===== src/rtl/fetch_pkg.sv =====
// -----------------------------------------------------------------------------
// fetch_pkg
// Shared definitions for the instruction-fetch front end: instruction width,
// bytes per instruction and the fetch state encoding.
// -----------------------------------------------------------------------------
package fetch_pkg;

    localparam int INSTR_W     = 32;
    localparam int INSTR_BYTES = 4;

    // IDLE: no request outstanding (queue full or waiting to start).
    // REQ : request outstanding whose response will be queued.
    // DROP: request outstanding whose response must be discarded (a redirect
    //       arrived while it was in flight).
    typedef enum logic [1:0] {
        IDLE = 2'd0,
        REQ  = 2'd1,
        DROP = 2'd2
    } fetch_state_t;

endpackage : fetch_pkg


===== src/rtl/fetch_fifo.sv =====
// -----------------------------------------------------------------------------
// fetch_fifo
// Synchronous DEPTH-entry queue with push, pop and clear. The head entry is
// read straight out of registered storage, so it is stable until popped.
//
// Ports:
//   clk, rst_n  clock, asynchronous active-low reset
//   clear_i     drop all entries (wins over push/pop in the same cycle)
//   push_i      write data_i at the tail (ignored when full and not popping)
//   data_i      entry to push
//   pop_i       remove the head entry (ignored when empty)
//   count_o     number of valid entries, 0..DEPTH
//   valid_o     queue is non-empty
//   head_o      head entry
// -----------------------------------------------------------------------------
module fetch_fifo #(
    parameter  int W     = 32,
    parameter  int DEPTH = 4,
    localparam int CNT_W = $clog2(DEPTH + 1),
    localparam int PTR_W = $clog2(DEPTH)
) (
    input  logic             clk,
    input  logic             rst_n,
    input  logic             clear_i,
    input  logic             push_i,
    input  logic [W-1:0]     data_i,
    input  logic             pop_i,
    output logic [CNT_W-1:0] count_o,
    output logic             valid_o,
    output logic [W-1:0]     head_o
);

    localparam logic [CNT_W-1:0] FULL_CNT = CNT_W'(DEPTH);

    logic [W-1:0]     mem_q [DEPTH];
    logic [PTR_W-1:0] wr_ptr_q, wr_ptr_d;
    logic [PTR_W-1:0] rd_ptr_q, rd_ptr_d;
    logic [CNT_W-1:0] count_q,  count_d;
    logic             do_push, do_pop;

    assign do_pop  = pop_i && (count_q != '0);
    assign do_push = push_i && ((count_q != FULL_CNT) || do_pop);

    // NOTE: every signal driven here gets a default first, so no path can
    // leave one unassigned and infer a latch.
    always_comb begin
        wr_ptr_d = wr_ptr_q;
        rd_ptr_d = rd_ptr_q;
        count_d  = count_q;
        if (clear_i) begin
            wr_ptr_d = '0;
            rd_ptr_d = '0;
            count_d  = '0;
        end else begin
            // DEPTH is a power of two, so the pointers wrap on overflow.
            if (do_push) wr_ptr_d = wr_ptr_q + PTR_W'(1);
            if (do_pop)  rd_ptr_d = rd_ptr_q + PTR_W'(1);
            if (do_push && !do_pop)      count_d = count_q + CNT_W'(1);
            else if (do_pop && !do_push) count_d = count_q - CNT_W'(1);
        end
    end

    // NOTE: state is updated with non-blocking assignments so every register
    // samples the pre-edge values, independent of statement order.
    // NOTE: the storage is reset as well, because the head is visible on the
    // outputs and must read as zero straight out of reset.
    always_ff @(posedge clk or negedge rst_n) begin
        if (!rst_n) begin
            wr_ptr_q <= '0;
            rd_ptr_q <= '0;
            count_q  <= '0;
            for (int i = 0; i < DEPTH; i++) mem_q[i] <= '0;
        end else begin
            wr_ptr_q <= wr_ptr_d;
            rd_ptr_q <= rd_ptr_d;
            count_q  <= count_d;
            if (do_push && !clear_i) mem_q[wr_ptr_q] <= data_i;
        end
    end

    assign count_o = count_q;
    assign valid_o = (count_q != '0);
    assign head_o  = mem_q[rd_ptr_q];

endmodule : fetch_fifo


===== src/rtl/fetch_queue_unit.sv =====
// -----------------------------------------------------------------------------
// fetch_queue_unit
// Instruction-fetch front end. Owns the PC, issues one request at a time to
// instruction memory over req/ack, and buffers returned words with their PCs
// in a DEPTH-entry queue that decode drains with valid/ready. A redirect
// flushes the queue and squashes any response still in flight.
//
// Ports:
//   clk          clock, all state on the rising edge
//   reset        asynchronous active-low reset
//   imem_req     request valid, held until imem_ack
//   imem_addr    request address, stable while imem_req=1
//   imem_ack     request accepted and data returned this cycle
//   imem_rdata   returned instruction word (valid with imem_ack)
//   redirect     flush and restart fetch at redirect_pc
//   redirect_pc  new PC, low two bits ignored
//   out_valid    queue head valid
//   out_ready    decode accepts the head
//   out_instr    head instruction
//   out_pc       head instruction's PC
// -----------------------------------------------------------------------------
module fetch_queue_unit
    import fetch_pkg::*;
#(
    parameter int                ADDR_W   = 64,
    parameter int                DEPTH    = 4,
    parameter logic [ADDR_W-1:0] RESET_PC = '0
) (
    input  logic               clk,
    input  logic               reset,
    output logic               imem_req,
    output logic [ADDR_W-1:0]  imem_addr,
    input  logic               imem_ack,
    input  logic [INSTR_W-1:0] imem_rdata,
    input  logic               redirect,
    input  logic [ADDR_W-1:0]  redirect_pc,
    output logic               out_valid,
    input  logic               out_ready,
    output logic [INSTR_W-1:0] out_instr,
    output logic [ADDR_W-1:0]  out_pc
);

    localparam int                CNT_W      = $clog2(DEPTH + 1);
    localparam int                ENTRY_W    = ADDR_W + INSTR_W;
    localparam logic [ADDR_W-1:0] PC_STEP    = ADDR_W'(INSTR_BYTES);
    localparam logic [ADDR_W-1:0] ALIGN_MASK = ~ADDR_W'(INSTR_BYTES - 1);
    localparam logic [CNT_W-1:0]  DEPTH_CNT  = CNT_W'(DEPTH);

    fetch_state_t      state_q, state_d;
    logic [ADDR_W-1:0] fetch_pc_q, fetch_pc_d;
    logic [ADDR_W-1:0] issue_addr_q, issue_addr_d;

    logic               q_push, q_pop, q_valid;
    logic [CNT_W-1:0]   q_count, cnt_after_pop;
    logic [ENTRY_W-1:0] q_head;
    logic [ADDR_W-1:0]  redirect_aligned;

    assign redirect_aligned = redirect_pc & ALIGN_MASK;
    assign q_pop            = q_valid && out_ready;
    // Occupancy once this cycle's pop has gone; decides whether to issue.
    assign cnt_after_pop    = q_count - CNT_W'(q_pop);

    always_comb begin
        state_d      = state_q;
        fetch_pc_d   = fetch_pc_q;
        issue_addr_d = issue_addr_q;
        q_push       = 1'b0;
        unique case (state_q)
            IDLE: begin
                if (redirect) begin
                    fetch_pc_d   = redirect_aligned;
                    issue_addr_d = redirect_aligned;
                    state_d      = REQ;
                end else if (cnt_after_pop < DEPTH_CNT) begin
                    issue_addr_d = fetch_pc_q;
                    state_d      = REQ;
                end
            end
            REQ: begin
                if (redirect) begin
                    fetch_pc_d = redirect_aligned;
                    if (imem_ack) begin
                        // Response retires now but is stale; restart at once.
                        issue_addr_d = redirect_aligned;
                    end else begin
                        // Request must stay up at the old address until acked.
                        state_d = DROP;
                    end
                end else if (imem_ack) begin
                    q_push     = 1'b1;
                    fetch_pc_d = fetch_pc_q + PC_STEP;
                    if ((cnt_after_pop + CNT_W'(1)) < DEPTH_CNT) begin
                        issue_addr_d = fetch_pc_d;
                    end else begin
                        state_d = IDLE;
                    end
                end
            end
            DROP: begin
                if (redirect) fetch_pc_d = redirect_aligned;
                // The queue was flushed on entry, so there is always room.
                if (imem_ack) begin
                    issue_addr_d = fetch_pc_d;
                    state_d      = REQ;
                end
            end
            default: state_d = IDLE;
        endcase
    end

    always_ff @(posedge clk or negedge reset) begin
        if (!reset) begin
            state_q      <= IDLE;
            fetch_pc_q   <= RESET_PC;
            issue_addr_q <= RESET_PC;
        end else begin
            state_q      <= state_d;
            fetch_pc_q   <= fetch_pc_d;
            issue_addr_q <= issue_addr_d;
        end
    end

    fetch_fifo #(
        .W     (ENTRY_W),
        .DEPTH (DEPTH)
    ) u_queue (
        .clk     (clk),
        .rst_n   (reset),
        .clear_i (redirect),
        .push_i  (q_push),
        .data_i  ({fetch_pc_q, imem_rdata}),
        .pop_i   (q_pop),
        .count_o (q_count),
        .valid_o (q_valid),
        .head_o  (q_head)
    );

    assign imem_req  = (state_q != IDLE);
    assign imem_addr = issue_addr_q;
    assign out_valid = q_valid;
    assign out_pc    = q_head[ENTRY_W-1:INSTR_W];
    assign out_instr = q_head[INSTR_W-1:0];

endmodule : fetch_queue_unit


===== config.mk =====
export PLATFORM = asap7
export DESIGN_NAME = fetch_queue_unit
export DESIGN_NICKNAME = d
export VERILOG_FILES = /design/src/rtl/fetch_pkg.sv /design/src/rtl/fetch_fifo.sv /design/src/rtl/fetch_queue_unit.sv
export SDC_FILE = /design/constraint.sdc
export NUM_CORES = 1
export LEC_CHECK = 0
export BUFFER_PORTS_ARGS = -buffer_cell BUFx4_ASAP7_75t_R
export CAP_MARGIN = 20
export CORE_MARGIN = 2.5
export CORE_UTILIZATION = 61
export CORNER = TC
export DETAILED_ROUTE_END_ITERATION = 10
export GPL_TIMING_DRIVEN = 1
export PLACE_DENSITY = 0.9
export SLEW_MARGIN = 15
export SYNTH_ARGS = -nofsm -noshare
export SYNTH_HDL_FRONTEND = slang
export SYNTH_HIERARCHICAL = 1
export SYNTH_MINIMUM_KEEP_SIZE = 0
export SYNTH_SLANG_ARGS = --single-unit

===== constraint.sdc =====
# times in ps, capacitances in fF
create_clock -name clk -period 480 [get_ports clk]
set_input_delay 24 -clock clk [delete_from_list [all_inputs] [get_ports clk]]
set_output_delay 24 -clock clk [all_outputs]
set_load 0.5 [all_outputs]

* Word-level counts from Yosys, hierarchy flattened *
Index checks and enable logic that the tools add are counted.

word-level totals
  bits in registers = 521

operators by class
  add/subtract/negate cells = 7
  order comparisons = 5
  eq/ne operators = 10
  multiplexer cells = 36
  bitwise logic cells = 2
  reduce and logical (&&, ||, !) cells = 23

operator list
  operator                                                  number
  2-to-1 mux 64 bit                                         10
  bitwise mux 384 bit                                       1
  2-to-1 mux 96 bit                                         3
  binary-select mux 96 bit (select 2 bit)                   1
  demux 96 bit (select 2 bit)                               1
  case mux 64 bit (3 select lines)                          1
  case mux 64 bit (2 select lines)                          1
  adder 64 x 3 -> 64 bit, second input constant             1
  2-to-1 mux 2 bit                                          11
  != test 3 bit, second input constant                      6
  AND reduction 5 bit                                       2
  2-to-1 mux 3 bit                                          3
  nonzero test 3 bit                                        3
  nonzero test 2 bit                                        4
  logical AND 1 bit                                         7
  adder 3 x 1 -> 3 bit, second input constant               2
  greater-or-equal comparator 3 bit, second input constant  2
  < comparator 3 bit, second input constant                 2
  NOT 2 -> 3 bit                                            2
  case mux 2 bit (3 select lines)                           1
  adder 2 x 1 -> 2 bit, second input constant               2
  != test 2 bit, second input constant                      2
  logical NOT 1 bit                                         3
  < comparator 3 x 1 -> 1 bit, second input constant        1
  9 further kinds                                           11

* Longest topological paths before layout *
Gate-level depths: netlist (run 1).

  word-level depth = 10
  mapped depth = 14

* Hierarchy *
Netlist (run 1), hierarchy kept.

by module, submodules not included
  module            times used  cells an instance  area an instance (um^2)  sequential area each (um^2)
  fetch_fifo        1           2319               314.257                  148.220
  fetch_queue_unit  1           991                129.004                  49.280

* Worst setup path before layout (run 1) *
Ideal clock, no wire load.

  path type = reg-to-reg
  from = reg state_q[0]
  to = reg u_queue/mem_q[61] (netlist name)
  setup time = 8.4 ps
  arrival = 425.5 ps
  required time = 471.6 ps
  setup slack = 46.1 ps
  stages on the path, launching flop included = 15
  path buffers = 7
  clock period less this slack = 433.9 ps
  cell sequence = DFFASRHQNx1 BUFx2 INVx1 AND3x1 BUFx2 BUFx2 NAND2x1 INVx1 BUFx2 INVx1 OR5x1 BUFx3 BUFx12f BUFx12f AO21x2

on the way
  longest elaborated chain between the ends = 4

ends and longest elaborated chain
  element                          RTL line                 RTL
  from (decl)                      fetch_queue_unit.sv:49   fetch_state_t state_q, state_d;
  from (signal assigned)           fetch_queue_unit.sv:117  state_q <= state_d;
  == test 2 x 1 -> 1 bit           fetch_queue_unit.sv:68   unique case (state_q)
  2-to-1 mux 1 bit                 fetch_queue_unit.sv:68
  named net q_push                 fetch_queue_unit.sv:53   logic q_push, q_pop, q_valid;
  logical AND 1 bit                fetch_fifo.sv:42         assign do_push = push_i && ((count_q != FULL_CNT) || do_pop);
  logical AND 1 bit                fetch_fifo.sv:77         if (do_push && !clear_i) mem_q[wr_ptr_q] <= data_i;
  to (signal, indexed assignment)  fetch_fifo.sv:77
  to (decl)                        fetch_fifo.sv:35         logic [W-1:0] mem_q [DEPTH];

The timed path passes the listed nets, and every way through them passes these cells.
A chain may end at the register's enable or synchronous reset.

* Worst setup path in the final report (run 1) *
  from = reg u_queue.count_q[1], in the netlist u_queue/count_o[1]
  to = reg issue_addr_q[19], in the netlist imem_addr[19]

on the way
  longest elaborated chain between the ends = 7

ends and longest elaborated chain
  element                          RTL line                 RTL
  from (decl)                      fetch_fifo.sv:38         logic [CNT_W-1:0] count_q, count_d;
  from (signal assigned)           fetch_fifo.sv:76         count_q <= count_d;
  nonzero test 3 bit *             fetch_fifo.sv:82         assign valid_o = (count_q != '0);
  logical AND 1 bit *              fetch_queue_unit.sv:59   assign q_pop = q_valid && out_ready;
  named net q_pop                  fetch_queue_unit.sv:53
  subtractor 3 x 1 -> 3 bit *      fetch_queue_unit.sv:61   assign cnt_after_pop = q_count - CNT_W'(q_pop);
  adder 3 x 1 -> 3 bit             fetch_queue_unit.sv:92   if ((cnt_after_pop + CNT_W'(1)) < DEPTH_CNT) begin
  < comparator 3 bit               fetch_queue_unit.sv:92
  != test 3 bit (no line)          --
  AND reduction 5 bit (no line) *  --
  to (signal assigned)             fetch_queue_unit.sv:119  issue_addr_q <= issue_addr_d;
  to (decl)                        fetch_queue_unit.sv:51   logic [ADDR_W-1:0] issue_addr_q, issue_addr_d;

The timed path passes the listed nets; every way through them passes the cells marked *.

==> results.sh, run 1 <==
export IMPL_crit_end="imem_addr[19]"
export IMPL_r2r_slack_ps=7
export IMPL_rsz0062_at_grt="no"
export IMPL_grt_pass1_vias=31200
export IMPL_hold_viol=0
export IMPL_status="complete, but fails checks"
export IMPL_hold_class="in2async"
export IMPL_start_util_pct=61.7
export IMPL_wl_m4_um=2200
export IMPL_wl_m3_um=5790
export IMPL_violations="slew limit"
export IMPL_fin_crit_sh_pct=98.6
export IMPL_worstSetupPathType="reg2reg"
export IMPL_synth_main_ff_cell="DFFASRHQNx1"
export IMPL_ant_nets=0
export IMPL_p_leak_nw=376
export IMPL_worstPathArrival_ps=560
export IMPL_critPathRequiredTime_ps=567
export IMPL_synth_compound_area_share_pct=22.3
export IMPL_route_detailed_drc=0
export IMPL_power_density_mw_per_mm2=7420
export IMPL_setup_slack_ps=6.90
export IMPL_core_area_um2=719
export IMPL_ctsLongestPathBuffers=3
export IMPL_synthXorXnorAreaFrac_pct=1.05
export IMPL_rr_worst_depth=11
export IMPL_die_area_mm2=0.00102
export IMPL_peakVddDrop_mv=4.97
export IMPL_synth_simple_gate_area_share_pct=20.1
export IMPL_p_total_mw=3.78
export IMPL_period_minus_slack_ps=473
export IMPL_place_gp_congestion=0.574
export IMPL_synth_fa_ha_area_share_pct=0.0296
export IMPL_async_reset_ff_share_pct=100
export IMPL_grt_overflow_total=0
export IMPL_numPortBuffers=260
export IMPL_fin_setup_tns_ps=0
export IMPL_dr_pass1_iters=4
export IMPL_wirelength_um=11600
export IMPL_postSynthCellCount=3310
export IMPL_wl_m2_um=3230
export IMPL_num_rows=99
export IMPL_grtUsageTotal_pct=12.9
export IMPL_clock_sinks=521
export IMPL_fmax_ghz=2.11
export IMPL_skew_ps=12.3
export IMPL_synth_comb_area_leader="compound AO/OA/AOI/OAI gates"
export IMPL_grt_max_degree=226
export IMPL_relSlewSlack_pct=-12.7
export IMPL_synth_cell_area_um2=443
export IMPL_final_max_slew_viol_count=51
export IMPL_tightestPinTransition_ps=361
export IMPL_cts_tree="done"
export IMPL_critPathCaptureType="flop"
export IMPL_diodes=0
export IMPL_ioPinCount=263
export IMPL_fp_dieW_um=32.0
export IMPL_vias=35600
export IMPL_cts_clk_slew_worst_paths_ps=18
export IMPL_timing_rr_end="imem_addr[19]"
export IMPL_dpl_hpwl_um=6980
export IMPL_final_nets=4238
export IMPL_vias_per_cell=8.09
export IMPL_clk_latency_ps=106
export IMPL_startpoint="u_queue/count_o[1]"
export IMPL_cts_root_buf="BUFx8"
export IMPL_drt_iter0_drc=1181
export IMPL_grt_pass1_wl_um=17400
export IMPL_syn_to_final_growth_pct=15.0
export IMPL_ys_seq_area_share_pct=44.6
export IMPL_die_y_um=32.0
export IMPL_synth_distinct_cells=46
export IMPL_wl_per_cell_um=2.62
export IMPL_crit_fanout=61
export IMPL_htreeDepth=1
export IMPL_synth_avg_cell_area_um2=0.134
export IMPL_yosysWarnings=33
export IMPL_setup_viol=0
export IMPL_start_kind="flop"
export IMPL_reg2reg_from="u_queue/count_o[1]"
export IMPL_cap_violations=0
export IMPL_synth_seq_cells=521
export IMPL_cts_buffers_inserted=28
export IMPL_drive_above_1_share_pct=26.4
export IMPL_place_ws_ps=33.1
[cell usage after synthesis (2+ instances only)]
cell type | instances | area (um^2)
AND2x2 | 52 | 4.55
AOI221x1 | 2 | 0.408
AO31x2 | 2 | 0.467
NAND3x1 | 5 | 0.802
OR4x1 | 48 | 4.90
AND4x1 | 387 | 39.5
AND3x1 | 31 | 2.71
OA22x2 | 2 | 0.292
BUFx4f | 14 | 1.63
BUFx6f | 18 | 2.62
XNOR2x2 | 29 | 4.65
BUFx2 | 234 | 17.1
NOR2x1 | 119 | 10.4
AO22x1 | 4 | 0.525
OA211x2 | 111 | 12.9
INVx3 | 2 | 0.146
OA21x2 | 60 | 6.12
TIEHIx1 | 2 | 0.0875
OR2x2 | 26 | 2.27
OAI21x1 | 31 | 3.62
AO21x1 | 507 | 44.4
INVx1 | 527 | 23.1
NAND2x1 | 160 | 14.0
BUFx3 | 21 | 1.84
AO221x1 | 10 | 1.46
AOI21x1 | 42 | 4.90
OR3x1 | 80 | 7.00
AO21x2 | 160 | 16.3
OR5x1 | 16 | 1.87
DFFASRHQNx1 | 521 | 198
AOI22x1 | 45 | 6.56
BUFx12f | 23 | 6.04
AND5x1 | 2 | 0.233
INVx2 | 2 | 0.117
NOR3x1 | 4 | 0.642
[metrics by stage]
step,hold WS [ps],cell area [um^2],instances,util (%)
2_1_floorplan,2.84,466,3829,-
3_3_place_gp,44.9,478,4085,66.5
3_5_place_dp,44.2,478,4085,66.5
4_1_cts,0.0294,509,4400,70.8
5_1_grt,0.697,510,4405,70.9
6_report,1.14,510,4405,70.9
[worst min-delay path by stage]
stage	cells after the start	slack, ps	end
6_report	5	1	u_queue/mem_q[308]
5_1_grt	5	0.7	imem_addr[20]
4_1_cts	5	0.03	fetch_pc_q[60]
3_5_place_dp	1	44	u_queue/mem_q[20]
3_3_place_gp	1	45	u_queue/mem_q[116]
2_1_floorplan	0	3	fetch_pc_q[0]
[layer usage]
layer | share of wire, % | track usage, %
M2 | 28 | 28.7
M3 | 50 | 27.0
M4 | 19 | 4.82
M5 | 2.9 | 2.28
M6 | 0.069 | 0
M7 | 0 | 0
[report_power, final]
| group | internal [mW] | leakage, nW | switching [mW] |
|---|---|---|---|
| clock network | 0.485 | 17.7 | 0.456 |
| registers | 1.31 | 82.3 | 0.191 |
| logic | 0.695 | 276 | 0.643 |
| total | 2.49 | 376 | 1.29 |
[final cells by class]
type / count / area (um^2)
clock buffers: 43 / 11.0
inverters: 532 / 23.5
tie cells: 521 / 22.8
multi-input cells: 1945 / 193
flip-flops and latches: 521 / 198
repair buffers: 588 / 54.1
well taps: 248 / 7.23
clock inverters: 7 / 0.656
fillers: 3164 / 209
[flip-flops by register name (all words and copies together) (netlist names)]
name / count
u_queue/count_o: 3
fetch_pc_q: 64
u_queue/rd_ptr_q: 2
u_queue/mem_q: 384
u_queue/wr_ptr_q: 2
state_q: 2
imem_addr: 64
[worst max-delay path, cell delays in order (launching register included)]
cell,delay (ps)
DFFASRHQNx1,78
NAND3x1,25
NAND2x1,30
INVx2,29
OR3x1,43
AO21x1,30
NAND3x1,23
BUFx6f,31
AOI21x1,28
BUFx2,30
AOI22x1,14
BUFx2,28
[layout by cell type, fill, tap and decap left out, types with 29 or more instances in the layout]
| cell | instances |
|---|---|
| TIEHIx1 | 521 |
| AND3x1 | 31 |
| AOI22x1 | 45 |
| OAI21x1 | 31 |
| AOI21x1 | 42 |
| NOR2x1 | 119 |
| OA21x2 | 60 |
| INVx1 | 523 |
| OA211x2 | 111 |
| BUFx3 | 33 |
| AND4x1 | 387 |
| BUFx2 | 270 |
| DFFASRHQNx1 | 521 |
| XNOR2x2 | 29 |
| AO21x2 | 160 |
| OR3x1 | 80 |
| OR4x1 | 48 |
| AND2x2 | 52 |
| BUFx4 | 259 |
| AO21x1 | 507 |
| NAND2x1 | 160 |
[cell families after synthesis]
group | after synthesis
simple gates | 933
flops | 521
other cells | 2
compound gates | 982
xor+xnor | 29
fa+ha+maj | 1
buf+inv | 842
[what timing repair did]
item | 4_1_cts | 5_1_grt
setup buffers | 0 | 2
setup endpoints to repair | 0 | 10
endpoints found under the hold margin | 381 | 2
hold buffers | 265 | 2
(Power assumes the default switching activity.)
==> run 2: changes to the inputs <==
--- a/config.mk
+++ b/config.mk
@@ -12,6 +12,7 @@
 export CORNER = TC
 export DETAILED_ROUTE_END_ITERATION = 10
 export GPL_TIMING_DRIVEN = 1
+export HOLD_SLACK_MARGIN = 5.0
 export PLACE_DENSITY = 0.9
 export SLEW_MARGIN = 15
 export SYNTH_ARGS = -nofsm -noshare
==> run 2 against run 1 <==
The run still ends with slew limit unresolved; maximum frequency grew 3.0%; first-iteration DRC count shrank 1.2%; register-to-register slack gained 16 ps; final area grew 0.57%; worst setup slack gained 14 ps; clock power is essentially flat; clock-buffer cell count is the same; die area is the same; global-route usage grew 0.20 points; worst hold slack gained 7.2 ps; sequential share of layout area shrank 0.22 points; core utilization grew 0.41 points; largest power group unchanged.
==> results.sh, run 2 (synthesis results as in run 1) <==
export IMPL_status="complete, but fails checks"
export IMPL_violations="slew limit"
export IMPL_vias=36000
export IMPL_diodes=0
export IMPL_route_detailed_drc=0
export IMPL_fin_crit_sh_pct=95.7
export IMPL_htreeDepth=1
export IMPL_place_gp_congestion=0.574
export IMPL_dpl_hpwl_um=6980
export IMPL_largest_register_ffs=384
export IMPL_final_max_slew_viol_count=15
export IMPL_relSlewSlack_pct=-1.44
export IMPL_wirelength_um=11800
export IMPL_mostFrequentLayoutCells="INVx1 (523), DFFASRHQNx1 (521), TIEHIx1 (521)"
export IMPL_crit_fanout=69
export IMPL_fin_setup_tns_ps=0
export IMPL_cap_violations=0
export IMPL_grt_max_degree=226
export IMPL_peakVddDrop_mv=4.96
export IMPL_ant_nets=0
export IMPL_final_core_util_pct=71.3
export IMPL_start_util_pct=61.7
export IMPL_drive_above_1_share_pct=27.1
export IMPL_skew_ps=11.5
export IMPL_ioPinCount=263
export IMPL_critPathCaptureType="output port"
export IMPL_hold_viol=0
export IMPL_cts_buffers_inserted=28
export IMPL_clk_latency_ps=103
export IMPL_cts_clk_slew_worst_paths_ps=17
export IMPL_tightestPinTransition_ps=325
export IMPL_dr_pass1_iters=4
export IMPL_die_y_um=32.0
export IMPL_critPathRequiredTime_ps=456
export IMPL_p_leak_nw=379
export IMPL_worst_path_max_delay_cell="DFFASRHQNx1"
export IMPL_grt_pass1_vias=31600
export IMPL_vias_per_cell=8.10
export IMPL_drt_iter0_drc=1167
export IMPL_path_cells="BUFx6f, NOR2x1, AO21x1, AO21x1, BUFx4"
export IMPL_numPortBuffers=260
export IMPL_worstPathArrival_ps=435
export IMPL_grt_pass1_wl_um=17700
export IMPL_cts_root_buf="BUFx8"
export IMPL_hold_class="in2reg"
export IMPL_start_kind="flop"
export IMPL_fmax_ghz=2.18
export IMPL_worstSetupPathType="reg2out"
export IMPL_ctsLongestPathBuffers=3
export IMPL_grtUsageTotal_pct=13.1
export IMPL_cts_tree="done"
export IMPL_critPathMostFrequentCell="AO21x1"
export IMPL_die_area_mm2=0.00102
export IMPL_slowest_delay_ps=128
export IMPL_wl_per_cell_um=2.64
export IMPL_setup_viol=0
export IMPL_power_density_mw_per_mm2=7400
export IMPL_grt_overflow_total=0
export IMPL_fp_dieW_um=32.0
export IMPL_regMostFlops="u_queue/mem_q"
export IMPL_final_common_cell="INVx1"
export IMPL_clock_sinks=521
export IMPL_core_area_um2=719
export IMPL_num_rows=99
export IMPL_syn_to_final_growth_pct=15.7
export IMPL_final_nets=4278
export IMPL_period_minus_slack_ps=459
export IMPL_p_total_mw=3.80
export IMPL_rsz0062_at_grt="no"
## run 2: final timing paths
kind / slack (ps) / end / cells after the start / from
worst max-delay path: 21 / out_pc[5] / 5 / u_queue/rd_ptr_q[0]
min in group asynchronous: 18 / u_queue/mem_q[238] / 6 / reset
worst max register to register: 23 / imem_addr[33] / 11 / u_queue/count_o[1]
max in group asynchronous: 340 / u_queue/mem_q[83] / 7 / reset
worst min-delay path: 8 / u_queue/count_o[2] / 6 / out_ready
worst min register to register: 57 / imem_addr[0] / 1 / imem_addr[0]
## run 2: cell type report
class / instances / area, um^2
Fill cell: 3131 / 206
Sequential cell: 521 / 198
Timing Repair Buffer: 628 / 57.1
Inverter: 532 / 23.5
Tie cell: 521 / 22.8
Multi-Input combinational cell: 1945 / 193
Tap cell: 248 / 7.23
Clock inverter: 7 / 0.656
Clock buffer: 43 / 11.0
## run 2: routing by layer
| layer | up-vias | GRT usage [%] | wire [um] |
|---|---|---|---|
| M1 | 12500 | - | - |
| M2 | 19100 | 28.7 | 3260 |
| M3 | 3980 | 27.7 | 5930 |
| M4 | 361 | 5.13 | 2230 |
| M5 | 8 | 2.22 | 336 |
| M6 | 0 | 0 | 6 |
| M7 | - | 0 | 0 |
## run 2: repair_timing
action	in CTS	in global routing
hold endpoints to repair	387	10
setup buffers	0	2
hold buffers	305	2
endpoints found under the setup margin	0	11
## run 2: where the power goes
group          leakage, nW  internal, mW  switching (mW)
Combinational          279         0.702           0.648
Sequential            82.3          1.31           0.192
Clock                 17.7         0.485           0.457
Total                  379          2.50            1.30
## run 2: worst max-delay path: cells and delay by family (launching register included)
family / cells / cell delay, ps
AO/OA/AOI/OAI: 2 / 52
buffers and inverters: 2 / 98
flip-flops: 1 / 128
AND/OR/NAND/NOR: 1 / 29
## run 2: stage by stage
stage                     cells  hold WS, ps  setup WS [ps]  cell area [um^2]
after detailed placement   4085         44.2           33.1               478
after global placement     4085         44.9           37.7               478
after CTS                  4440         5.09           18.1               512
after global routing       4445         5.50           8.79               513
after floorplan            3829         2.84           46.1               466
final                      4445         8.33           20.7               513
==> run 3: changes to the inputs <==
==> constraint.sdc (replaced) <==
# times in ps, capacitances in fF
create_clock -name clk -period 480 [get_ports clk]
set_input_delay 0 -clock clk [delete_from_list [all_inputs] [get_ports clk]]
set_output_delay 0 -clock clk [all_outputs]
set_load 0.5 [all_outputs]
==> run 3 against run 2 <==
Combinational power grew 4%; register-to-register slack worse by 32 ps; final area is 2.3% higher; critical path depth increased by 4; worst hold slack got worse by 1.1 ps; final cell count is 3.9% higher; via count up 3.5%; wire length rose by 3.4%; clock-buffer cell count grew 1; clock skew is 1.9 ps higher; critical path type is now reg2reg; die area did not move; worst setup slack worse by 30 ps; the flow finishes with violations (slew limit, setup timing).
==> results.sh, run 3 (synthesis results as in run 1) <==
export IMPL_grtUsageTotal_pct=13.6
export IMPL_hold_class="in2reg"
export IMPL_dp_cells=4092
export IMPL_final_max_slew_viol_count=137
export IMPL_cts_root_buf="BUFx8"
export IMPL_period_minus_slack_ps=490
export IMPL_grt_overflow_total=0
export IMPL_crit_fanout=102
export IMPL_vias_per_cell=8.07
export IMPL_cap_violations=0
export IMPL_slowest_delay_ps=93
export IMPL_fin_setup_tns_ps=-43.9
export IMPL_cp_top_family="buffers and inverters"
export IMPL_wl_m3_um=6180
export IMPL_cts_tree="done"
export IMPL_relSlewSlack_pct=-30.9
export IMPL_vias=37300
export IMPL_stdcell_count=4617
export IMPL_path_buf_inv=5
export IMPL_fin_crit_sh_pct=102
export IMPL_syn_to_final_growth_pct=18.4
export IMPL_worstPathArrival_ps=574
export IMPL_drive_above_1_share_pct=29.9
export IMPL_cts_buffers_inserted=28
export IMPL_start_util_pct=61.7
export IMPL_clk_latency_ps=107
export IMPL_numPortBuffers=260
export IMPL_worstSetupPathType="reg2reg"
export IMPL_tightestPinTransition_ps=419
export IMPL_cts_clk_slew_worst_paths_ps=21
export IMPL_diodes=0
export IMPL_hold_viol=0
export IMPL_cts_hold_buf=472
export IMPL_clock_sinks=521
export IMPL_violations="slew limit, setup timing"
export IMPL_dpl_hpwl_um=6980
export IMPL_critPathRequiredTime_ps=564
export IMPL_path_cells="AND3x1, NAND2x1, INVx4, BUFx10, BUFx24, AND4x1, BUFx2, AO21x1, BUFx2"
export IMPL_worst_path_max_delay_cell="DFFASRHQNx1"
export IMPL_wl_per_cell_um=2.63
export IMPL_critPathCaptureType="flop"
export IMPL_setup_slack_ps=-9.59
export IMPL_ioPinCount=263
export IMPL_mostFrequentLayoutCells="INVx1 (524), DFFASRHQNx1 (521), TIEHIx1 (521)"
export IMPL_rsz0062_at_grt="no"
export IMPL_ctsLongestPathBuffers=3
export IMPL_route_detailed_drc=0
export IMPL_wirelength_um=12200
export IMPL_grt_pass1_vias=32900
export IMPL_htreeDepth=1
export IMPL_ant_nets=0
export IMPL_regMostFlops="u_queue/mem_q"
export IMPL_wl_m4_um=2330
export IMPL_grt_max_degree=202
export IMPL_peakVddDrop_mv=4.83
export IMPL_core_area_um2=719
export IMPL_grt_pass1_wl_um=18400
export IMPL_skew_ps=13.5
export IMPL_fmax_ghz=2.04
export IMPL_power_density_mw_per_mm2=7320
export IMPL_cts_setup_buffers=0
export IMPL_start_kind="flop"
export IMPL_setup_viol=9
export IMPL_dr_pass1_iters=6
export IMPL_place_gp_congestion=0.579
export IMPL_p_total_mw=3.84
export IMPL_largest_register_ffs=384
export IMPL_final_core_util_pct=73.0
export IMPL_status="complete, but fails checks"
export IMPL_fp_dieW_um=32.0
export IMPL_final_common_cell="INVx1"
export IMPL_critPathMostFrequentCell="BUFx2"
export IMPL_p_leak_nw=391
export IMPL_die_y_um=32.0
export IMPL_final_nets=4449
export IMPL_num_rows=99
export IMPL_wl_m2_um=3270
export IMPL_die_area_mm2=0.00102
export IMPL_drt_iter0_drc=1377
## run 3: layout make-up
cell class | instances | area (um^2)
sequential | 521 | 198
fill | 2949 | 194
multi-input combinational | 1945 | 193
timing repair buffer | 799 | 68.8
inverter | 532 | 23.5
tie | 521 | 22.8
clock buffer | 44 | 11.0
tap | 248 | 7.23
clock inverter | 7 | 0.875
## run 3: stage by stage
stage	hold slack (ps)	instance area (um^2)	setup WS, ps
floorplan	-21.2	466	46.1
global placement	7.10	478	67.4
detailed placement	4.33	478	64.3
CTS	5.30	524	31.4
global route	5.90	525	6.55
finish	7.22	525	-9.59
## run 3: per-layer routing
metal  share of wire, %  global-route usage, %  vias up
M6                0.066                      0        0
M7                    0                      0        -
M1                    -                      -    12900
M4                   19                   5.30      426
M3                   51                   29.4     4363
M5                  3.0                   2.31        4
M2                   27                   29.0    19600
## run 3: path summary, 6_finish.rpt
check,cells after the start,from,slack (ps),to
max in group asynchronous,8,reset,209,imem_addr[23]
setup / recovery,9,state_q[1],-10,u_queue/mem_q[11]
hold / removal,7,imem_rdata[20],7,u_queue/mem_q[212]
setup reg to reg,9,state_q[1],-10,u_queue/mem_q[11]
hold reg to reg,1,imem_addr[0],56,imem_addr[0]
min in group asynchronous,7,reset,16,u_queue/mem_q[20]
## run 3: power breakdown
group | switching, mW | internal [mW]
clock network | 0.458 | 0.483
logic | 0.667 | 0.729
registers | 0.194 | 1.31
## run 3: worst register-to-register path: cells and delay by family, from the launching register on
kind | cells | stage delay (ps)
DFF | 1 | 93
buffers and inverters | 5 | 179
AOI/OAI and AO/OA | 1 | 16
and+or+nand+nor | 3 | 182
